File: src/rtl/led_pwm_fader_if.sv
// led_pwm_fader_if: LED register, duty load and fade control in; PWM drive and duty readback out.
// Latency: none; plain wires bundling the fader's bus-side signals.
// Backpressure: none; master drives controls every clock, slave returns registered outputs.
interface led_pwm_fader_if;
  logic [15:0] led_in;
  logic [7:0]  duty_d;
  logic        duty_ld;
  logic        fade_en;
  logic [15:0] led_out;
  logic [7:0]  duty;

  modport master (
    output led_in, duty_d, duty_ld, fade_en,
    input  led_out, duty
  );

  modport slave (
    input  led_in, duty_d, duty_ld, fade_en,
    output led_out, duty
  );
endinterface

File: src/rtl/led_pwm_fader.sv
// led_pwm_fader: PWM-dims 16 LED register bits with a global duty; released bits fade out linearly.
// Latency: led_in -> level 1 clock, level -> led_out 1 further clock (2 total, PWM phase permitting).
// Backpressure: none; free-running, inputs sampled every clock, duty_ld is a single-cycle strobe.
module led_pwm_fader #(
  parameter int         PRESCALE  = 16,
  parameter logic [7:0] FADE_STEP = 8'h20
) (
  input  logic           clock,
  input  logic           reset,
  led_pwm_fader_if.slave bus
);

  // Prescaler width; PRESCALE=1 still needs a one-bit counter that simply stays at 0.
  localparam int            PW       = (PRESCALE > 1) ? $clog2(PRESCALE) : 1;
  localparam logic [PW-1:0] PRE_LAST = PW'(PRESCALE - 1);

  logic [PW-1:0] pre_cnt_q, pre_cnt_d;
  logic [7:0]    pwm_cnt_q, pwm_cnt_d;
  logic [7:0]    duty_reg_q, duty_reg_d;
  logic [7:0]    level_q [16];
  logic [7:0]    level_d [16];
  logic [15:0]   led_out_q, led_out_d;
  logic          tick;
  logic          boundary;

  // tick advances the PWM counter; boundary marks the last clock of a full PWM period.
  assign tick     = (pre_cnt_q == PRE_LAST);
  assign boundary = tick && (pwm_cnt_q == 8'hFF);

  // Shared timebase: prescaler wraps at PRESCALE-1, PWM counter wraps 255 -> 0 on tick.
  always_comb begin
    pre_cnt_d = tick ? '0 : pre_cnt_q + 1'b1;
    pwm_cnt_d = tick ? pwm_cnt_q + 8'd1 : pwm_cnt_q;
  end

  // Duty register: loads on strobe, otherwise holds.
  always_comb begin
    duty_reg_d = duty_reg_q;
    if (bus.duty_ld) begin
      duty_reg_d = bus.duty_d;
    end
  end

  // Per-channel level: on-bits track duty, off-bits either clear or decay once per PWM period.
  // The compare uses the current level and counter so led_out trails level by one clock.
  always_comb begin
    led_out_d = '0;
    for (int i = 0; i < 16; i++) begin
      level_d[i] = level_q[i];
      if (bus.led_in[i]) begin
        level_d[i] = duty_reg_q;
      end else if (!bus.fade_en) begin
        level_d[i] = 8'h00;
      end else if (boundary) begin
        // Saturating decay: never wraps below zero.
        level_d[i] = (level_q[i] > FADE_STEP) ? (level_q[i] - FADE_STEP) : 8'h00;
      end
      // Level 255 is therefore on for 255 of 256 steps; that is the intended maximum.
      led_out_d[i] = (level_q[i] > pwm_cnt_q);
    end
  end

  // State registers with asynchronous clear; duty comes up at full brightness.
  always_ff @(posedge clock or posedge reset) begin
    if (reset) begin
      pre_cnt_q  <= '0;
      pwm_cnt_q  <= 8'h00;
      duty_reg_q <= 8'hFF;
      led_out_q  <= 16'h0000;
      for (int i = 0; i < 16; i++) begin
        level_q[i] <= 8'h00;
      end
    end else begin
      pre_cnt_q  <= pre_cnt_d;
      pwm_cnt_q  <= pwm_cnt_d;
      duty_reg_q <= duty_reg_d;
      led_out_q  <= led_out_d;
      for (int i = 0; i < 16; i++) begin
        level_q[i] <= level_d[i];
      end
    end
  end

  assign bus.led_out = led_out_q;
  assign bus.duty    = duty_reg_q;

endmodule

File: src/flat_wrapper.sv
// flat-port wrapper written by rule: the top's interface ports become plain ports
module led_pwm_fader_flat 
#(
  parameter int         PRESCALE  = 16,
  parameter logic [7:0] FADE_STEP = 8'h20
)
  (clock, reset, bus_led_in, bus_duty_d, bus_duty_ld, bus_fade_en, bus_led_out, bus_duty);
  led_pwm_fader_if bus_i ();
  input  logic clock;
  input  logic reset;
  input wire logic [$bits(bus_i.led_in)-1:0] bus_led_in;
  input wire logic [$bits(bus_i.duty_d)-1:0] bus_duty_d;
  input wire logic [$bits(bus_i.duty_ld)-1:0] bus_duty_ld;
  input wire logic [$bits(bus_i.fade_en)-1:0] bus_fade_en;
  output wire logic [$bits(bus_i.led_out)-1:0] bus_led_out;
  output wire logic [$bits(bus_i.duty)-1:0] bus_duty;
  assign bus_i.led_in = bus_led_in;
  assign bus_i.duty_d = bus_duty_d;
  assign bus_i.duty_ld = bus_duty_ld;
  assign bus_i.fade_en = bus_fade_en;
  assign bus_led_out = bus_i.led_out;
  assign bus_duty = bus_i.duty;
  led_pwm_fader #(.PRESCALE(PRESCALE), .FADE_STEP(FADE_STEP)) u_core (.clock(clock), .reset(reset), .bus(bus_i));
endmodule
File: config.mk
export PLATFORM = ihp-sg13g2
export DESIGN_NAME = led_pwm_fader_flat
export DESIGN_NICKNAME = d
export VERILOG_FILES = /design/src/rtl/led_pwm_fader_if.sv /design/src/rtl/led_pwm_fader.sv /design/src/flat_wrapper.sv
export SDC_FILE = /design/constraint.sdc
export NUM_CORES = 1
export LEC_CHECK = 0
export BUFFER_PORTS_ARGS = -buffer_cell sg13g2_buf_2
export CAP_MARGIN = 15
export CORE_MARGIN = 22
export CORE_UTILIZATION = 60
export CTS_BUF_LIST = sg13g2_buf_4 sg13g2_buf_8
export DETAILED_ROUTE_END_ITERATION = 8
export PLACE_DENSITY = 0.81
export SETUP_SLACK_MARGIN = 0.15
export SLEW_MARGIN = 15
export SYNTH_ARGS = -nofsm -noshare
export SYNTH_HDL_FRONTEND = slang
export SYNTH_SLANG_ARGS = --single-unit
File: constraint.sdc
create_clock -name clock -period 4.2 [get_ports clock]
set_input_delay 0.42 -clock clock [delete_from_list [all_inputs] [get_ports clock]]
set_output_delay 0.42 -clock clock [all_outputs]
set_load 0.03 [all_outputs]
==> impl_metrics.tcl, run 1 <==
set metrics [dict create \
    grt_start_max_net_pins 17 \
    synth_top_area_share_pct 46.25 \
    die_h_um 214.2 \
    yosysMostFrequentCell "nand2_1" \
    r2r_cells 7 \
    dr.pass1.iters 5 \
    drt-total-wl_mm 37.14 \
    critical_path_arrival_ns 2.47 \
    route.detailed.drc 0 \
    worstReg2RegEnd "u_core.level_q[64]" \
    setup_viol_count_final 0 \
    timing.reg2reg.setup_slack_ns 1.91 \
    clock_latency_ns 0.31 \
    root_buffer "buf_8" \
    taps 0 \
    required_ns 4.38 \
    final_nets 1365 \
    grt_pass1_vias 8609 \
    switching_share_pct 19.20 \
    yosys.area_share.simple_pct 31.01 \
    drive_gt1_share_pct 8.140 \
    intPower_mw 3.248 \
    peakVddDrop_v 0.002870 \
    seqPwrFrac_pct 58.1 \
    start_util_pct 61.47 \
    tritoncts "built" \
    synth.area.mux_share_pct 0.5222 \
    ctsResizeCount 0 \
    die_w_um 214.2 \
    worst_slew_pin_slew_ns 0.7882 \
    cp_max_fo 8 \
    dp_hpwl_mm 26.81 \
    worstSetupPathType "register to register" \
    drv_fanout 1 \
    relSlewSlack_pct 68.56 \
    gr-total-overflow 0 \
    hold_buffers 0 \
    synth_area_sq_um 17370 \
    power_leakage_nw 678.5 \
    combPwrFrac_pct 8.8 \
    timing.final.max_slew_violations 0 \
    cts_setup_buffers 0 \
    p_per_area_nw_per_um2 211.2 \
    skew_ns 0.006833 \
    antenna_found_initial 0 \
    clockPowerShare_pct 33.1 \
    worst_setup_path_end_kind "register" \
    rr_startpoint "u_core.pre_cnt_q[0]" \
    period_minus_slack_ns 2.291 \
    place_congestion 0.4984 \
    yosysWarnings 1 \
    viasPerCell 6.856 \
    ant_nets 0 \
    min_path_cells 2 \
    synth_compound_area_share_pct 15.23 \
    synthFlopType "dfrbpq_1" \
    pin_count 52 \
    tns_ns 0 \
    core-area_sq_um 28260 \
    die-area_sq_um 45860 \
    p_sw_mw 0.7720 \
    port_buffers 51 \
    n_antenna_cell 0 \
    grt_pass1_wl_mm 57.66 \
    placementRows 44 \
    crit_path_start_kind "register" \
    grtUsageTotal_pct 10.90 \
    holdPathEnd "u_core.bus.duty[3]" \
    postSynthAreaPerCell_sq_um 14.18 \
    syn_to_final_growth_pct 9.587 \
    fmax_mhz 436.5 \
    clock-sinks 164 \
    synth_seq_cells 164 \
    setup_slack_ns 1.909 \
    post-place-ws_ns 1.994 \
    dpl_cell_area_sq_um 17860 \
    p_total_mw 4.021 \
    cts_buffers 49 \
    status "complete, but fails checks" \
    max_cap_viol_count 0 \
    yosysTopAreaCell "dfrbpq_1" \
    fin_util_pct 67.37 \
    finalHoldViolations 0 \
    hp-class "primary input to register" \
    rsz0062_at_grt "no" \
    clk_path_buf_depth 3 \
    ys_types 29 \
    hold_path.startpoint "bus_duty_d[3]" \
    cts-htree-levels 5 \
    clk_pin_slew_ns 0.03 \
    fin_area_sq_um 19040 \
    synth_comb_area_leader "simple AND/OR/NAND/NOR gates" \
    synth_xor_area_share_pct 0.9191 \
    yosys-top-cells-count "nand2_1 (171), dfrbpq_1 (164), o21ai_1 (162)" \
    nFillCells 1405 \
    fin_crit_sh_pct 54.55 \
    seq_area_frac_synth_pct 46.25 \
    drt_iter0_markers 617 \
    violations "fanout limit" \
    synthTopCellsByArea "dfrbpq_1 (46%), o21ai_1 (8.5%), nand2_1 (7.1%), nor2_1 (4.4%), nor3_1 (4.0%)" \
    via_count 9180 \
    post_drt_wl_per_cell_um 27.74 \
    syn_nets 1253 \
    synthCells 1225 \
]
## stage by stage
stage	hold slack [ns]	std cells
final	0.2438	1339
after global routing	0.2123	1339
after CTS	0.2241	1339
after detailed placement	0.2801	1286
after global placement	0.2787	1286
after floorplan	0.2590	1225
## critical path, stage by stage, from the launching register on
cell,delay [ns]
dfrbpq_1,0.23
and4_1,0.21
nand4_1,0.26
nor3_2,0.30
nand3_1,0.72
nor2_2,0.25
nand3b_1,0.13
o21ai_1,0.06
## area by class of cell
class | count | area [sq um] | share of cell area, %
repair buffers | 151 | 1188 | 6.242
clock inverters | 4 | 21.77 | 0.1144
multi-input cells | 906 | 8285 | 43.51
inverters | 65 | 353.8 | 1.858
clock buffers | 49 | 1156 | 6.071
flip-flops and latches | 164 | 8034 | 42.20
## how the worst max path moves through the flow
| stage | start | endpoint | slack [ns] | cells past startpoint |
|---|---|---|---|---|
| floorplan | reset | u_core.bus.duty[0] | 0.78 | 1 |
| detailed placement | u_core.pre_cnt_q[0] | u_core.level_q[64] | 1.99 | 7 |
| global route | u_core.pre_cnt_q[0] | u_core.level_q[64] | 1.73 | 7 |
| finish | u_core.pre_cnt_q[0] | u_core.level_q[64] | 1.91 | 7 |
| CTS | u_core.pre_cnt_q[0] | u_core.level_q[64] | 1.98 | 7 |
| global placement | u_core.pre_cnt_q[0] | u_core.level_q[82] | 2.13 | 6 |
## power groups by stage
stage          clock (mW)  sequential, mW  combinational (mW)
6_report             1.33            2.34               0.354
5_1_grt              1.40            2.35               0.391
4_1_cts              1.33            2.34               0.353
3_5_place_dp            0            2.35               0.351
3_3_place_gp            0            2.35               0.342
2_1_floorplan           0            2.35               0.250
## cells in the final DEF (no fill, tap or decap)
master      n
nand2_1   171
dfrbpq_1  164
o21ai_1   162
nor2_1    106
buf_1     100
nor3_1     76
inv_1      69
nand3_1    64
a21oi_1    59
nor2b_1    52
buf_2      51
buf_8      49
nand2b_1   42
nor4_1     22
a22oi_1    22
nand3b_1   22
a221oi_1   19
or4_1      15
and2_1     14
nand4_1    12
a21o_1     10
xnor2_1     9
nor2_2      6
or2_1       6
or3_1       6
mux2_1      5
nor3_2      3
xor2_1      2
and4_1      1
## routing by layer
layer	up-vias	wire length [um]	track usage, %
Metal5	-	35	0
Metal4	4	2202	0.1765
Metal3	401	16640	17.37
Metal2	4221	18270	27.19
Metal1	4554	-	-
## state kept, by name (all words and copies together) (netlist names)
register	cells
u_core.bus.duty	8
u_core.bus.led_out	16
u_core.level_q	128
u_core.pre_cnt_q	4
u_core.pwm_cnt_q	8
## cells by family (layout without fill, tap and decap cells)
logic type	after synthesis	count (layout)
compound gates	272	272
xor+xnor	11	11
buf+inv	155	269
flops	164	164
mux	5	5
simple gates	618	618
(Power assumes the default switching activity.)
==> run 2, diff against run 1 <==
--- a/config.mk
+++ b/config.mk
@@ -5,13 +5,14 @@
 export SDC_FILE = /design/constraint.sdc
 export NUM_CORES = 1
 export LEC_CHECK = 0
+export ABC_AREA = 1
 export BUFFER_PORTS_ARGS = -buffer_cell sg13g2_buf_2
 export CAP_MARGIN = 15
 export CORE_MARGIN = 22
-export CORE_UTILIZATION = 60
+export CORE_UTILIZATION = 57
 export CTS_BUF_LIST = sg13g2_buf_4 sg13g2_buf_8
 export DETAILED_ROUTE_END_ITERATION = 8
-export PLACE_DENSITY = 0.81
+export PLACE_DENSITY = 0.8
 export SETUP_SLACK_MARGIN = 0.15
 export SLEW_MARGIN = 15
 export SYNTH_ARGS = -nofsm -noshare
==> constraint.sdc (replaced) <==
create_clock -name clock -period 1.98 [get_ports clock]
set_input_delay 0.198 -clock clock [delete_from_list [all_inputs] [get_ports clock]]
set_output_delay 0.198 -clock clock [all_outputs]
set_load 0.03 [all_outputs]
==> run 2 against run 1 <==
Against the previous run: the run still ends with fanout limit unresolved; sequential power increased by 120%; die area increased by 9.8%; cell count increased by 20%; highest routed layer unchanged.
==> impl_metrics.tcl, run 2 <==
set metrics [dict create \
    hold_buffers 6 \
    gr-total-overflow 0 \
    cts-htree-levels 5 \
    yosysWarnings 1 \
    grtUsageTotal_pct 10.52 \
    clockPowerShare_pct 30.3 \
    timing.reg2reg.setup_slack_ns 0.46 \
    post_drt_wl_per_cell_um 25.25 \
    hold_path.startpoint "bus_duty_d[6]" \
    crit_path_start_kind "register" \
    largest_reg_flops 128 \
    worst_setup_path_end_kind "register" \
    syn_to_final_growth_pct 9.859 \
    mostFrequentLayoutCells "nand2_1 (531), inv_1 (166), dfrbpq_1 (164), nor2_1 (93), buf_1 (93)" \
    peakVddDrop_v 0.01211 \
    setup_slack_ns 0.4603 \
    critPathLaunch "u_core.pwm_cnt_q[1]" \
    synth_seq_cells 164 \
    path_cells "nand2_2, nor2_2, nand3_1, nor2b_2, nand3_1, buf_1, buf_1, nand2_1, nand2_2, nand2_1, nand2_1" \
    p_total_mw 9.370 \
    final_common_cell "nand2_1" \
    clk_path_buf_depth 3 \
    die_w_um 224.4 \
    worstReg2RegEnd "u_core.level_q[3]" \
    postSynthAreaPerCell_sq_um 12.71 \
    cts_setup_buffers 0 \
    n_antenna_cell 0 \
    yosys-top-cells-count "nand2_1 (531), dfrbpq_1 (164), inv_1 (163)" \
    timing.final.max_slew_violations 0 \
    clock-sinks 164 \
    tns_ns 0 \
    crit_path_frequent_cell "nand2_1" \
    ctsResizeCount 0 \
    dr.pass1.iters 5 \
    multi_input_area_sq_um 8979 \
    drive_gt1_share_pct 9.994 \
    fmax_mhz 658.0 \
    ys_types 28 \
    synth_top_area_share_pct 43.31 \
    cp_max_fo 8 \
    yosysTopAreaCell "dfrbpq_1" \
    switching_share_pct 22.29 \
    yosysMostFrequentCell "nand2_1" \
    rsz0062_at_grt "no" \
    p_per_area_nw_per_um2 459.8 \
    grt_pass1_vias 9275 \
    synth_area_sq_um 18550 \
    drv_fanout 1 \
    slowest_delay_ns 0.27 \
    root_buffer "buf_8" \
    drt-total-wl_mm 40.42 \
    pin_count 52 \
    place_congestion 0.4982 \
    die_h_um 224.4 \
    grt_start_max_net_pins 17 \
    seq_area_frac_synth_pct 43.31 \
    clock_latency_ns 0.31 \
    final_nets 1627 \
    max_cap_viol_count 0 \
    start_util_pct 58.01 \
    largest_register "u_core.level_q" \
    synthFlopType "dfrbpq_1" \
    seqPwrFrac_pct 55.9 \
    port_buffers 51 \
    skew_ns 0.007875 \
    crit_end "u_core.level_q[3]" \
    worst_slew_pin_slew_ns 0.3383 \
    p_sw_mw 2.089 \
    critical_path_arrival_ns 1.70 \
    r2r_cells 11 \
    finalHoldViolations 0 \
    syn_nets 1488 \
    combPwrFrac_pct 13.8 \
    worstSetupPathType "register to register" \
    taps 0 \
    rr_startpoint "u_core.pwm_cnt_q[1]" \
    ant_nets 0 \
    cts_buffers 49 \
    setup_viol_count_final 0 \
    violations "fanout limit" \
    ff_latch_area_sq_um 8034 \
    antenna_found_initial 0 \
    intPower_mw 7.280 \
    route.detailed.drc 0 \
    nFillCells 1718 \
    via_count 9886 \
    core-area_sq_um 31980 \
    viasPerCell 6.175 \
    clk_pin_slew_ns 0.03 \
    synthTopCellsByArea "dfrbpq_1 (43%), nand2_1 (21%), inv_1 (4.8%), o21ai_1 (4.0%), nor2_1 (3.6%)" \
    dp_hpwl_mm 30.07 \
    status "complete, but fails checks" \
    placementRows 47 \
    post-place-ws_ns 0.4827 \
    relSlewSlack_pct 86.51 \
    drt_iter0_markers 648 \
    hp-class "primary input to register" \
    fin_crit_sh_pct 76.75 \
    die-area_sq_um 50360 \
    grt_pass1_wl_mm 62.29 \
    synthCells 1460 \
    timing.hold.ws_ns 0.04158 \
    slowest_stage "dfrbpq_1" \
    tritoncts "built" \
    period_minus_slack_ns 1.520 \
    power_leakage_nw 827.6 \
    required_ns 2.16 \
]
==> run 2: kinds of logic (layout without fill, tap and decap cells) <==
group                  after synthesis  count (layout)  synth area share [%]
AND/OR/NAND/NOR                    834             834                 35.40
buffers and inverters              231             372                 8.285
AO/OA/AOI/OAI                      199             199                 10.50
flip-flops                         164             164                 43.31
XOR/XNOR                            32              32                 2.504
==> run 2: stage by stage <==
step / util, % / instance area [sq um] / cells
floorplan: - / 18550 / 1460
global placement: 59.74 / 19100 / 1542
detailed placement: 59.74 / 19100 / 1542
CTS: 63.73 / 20380 / 1601
global route: 63.73 / 20380 / 1601
finish: 63.73 / 20380 / 1601
==> run 2: layer usage <==
layer   global-route usage, %  wire length [um]  vias up
Metal3                  16.65             17730      462
Metal4                 0.7655              3037        4
Metal2                  25.78             19620     4387
Metal5                      0                36        -
Metal1                      -                 -     5033
==> run 2: worst min path at each step <==
stage                                to  slack (ns)  cells past startpoint
global placement    u_core.pre_cnt_q[0]        0.27                      1
floorplan           u_core.pre_cnt_q[1]        0.26                      1
detailed placement  u_core.pre_cnt_q[2]        0.28                      1
CTS                  u_core.bus.duty[0]        0.01                      2
global route         u_core.bus.duty[6]       0.008                      2
finish               u_core.bus.duty[6]        0.04                      2
==> run 2: final cells by class <==
cell class / instances / area share [%]
Clock buffer: 49 / 5.671
Clock inverter: 4 / 0.1068
Inverter: 164 / 4.398
Multi-Input combinational cell: 1065 / 44.06
Sequential cell: 164 / 39.42
Timing Repair Buffer: 155 / 6.339
==> run 2: worst max-delay path: cells and delay by family, from the launching register on <==
family	cells	cell delay, ns
buffers and inverters	2	0.34
DFF	1	0.27
and+or+nand+nor	9	0.78
==> run 2: power by group through the flow <==
stage          Combinational (mW)  Clock [mW]  Sequential (mW)
2_1_floorplan               0.880           0             5.26
3_3_place_gp                 1.24           0             5.26
3_5_place_dp                 1.27           0             5.27
4_1_cts                      1.29        2.84             5.23
5_1_grt                      1.45        2.99             5.28
6_report                     1.30        2.84             5.24
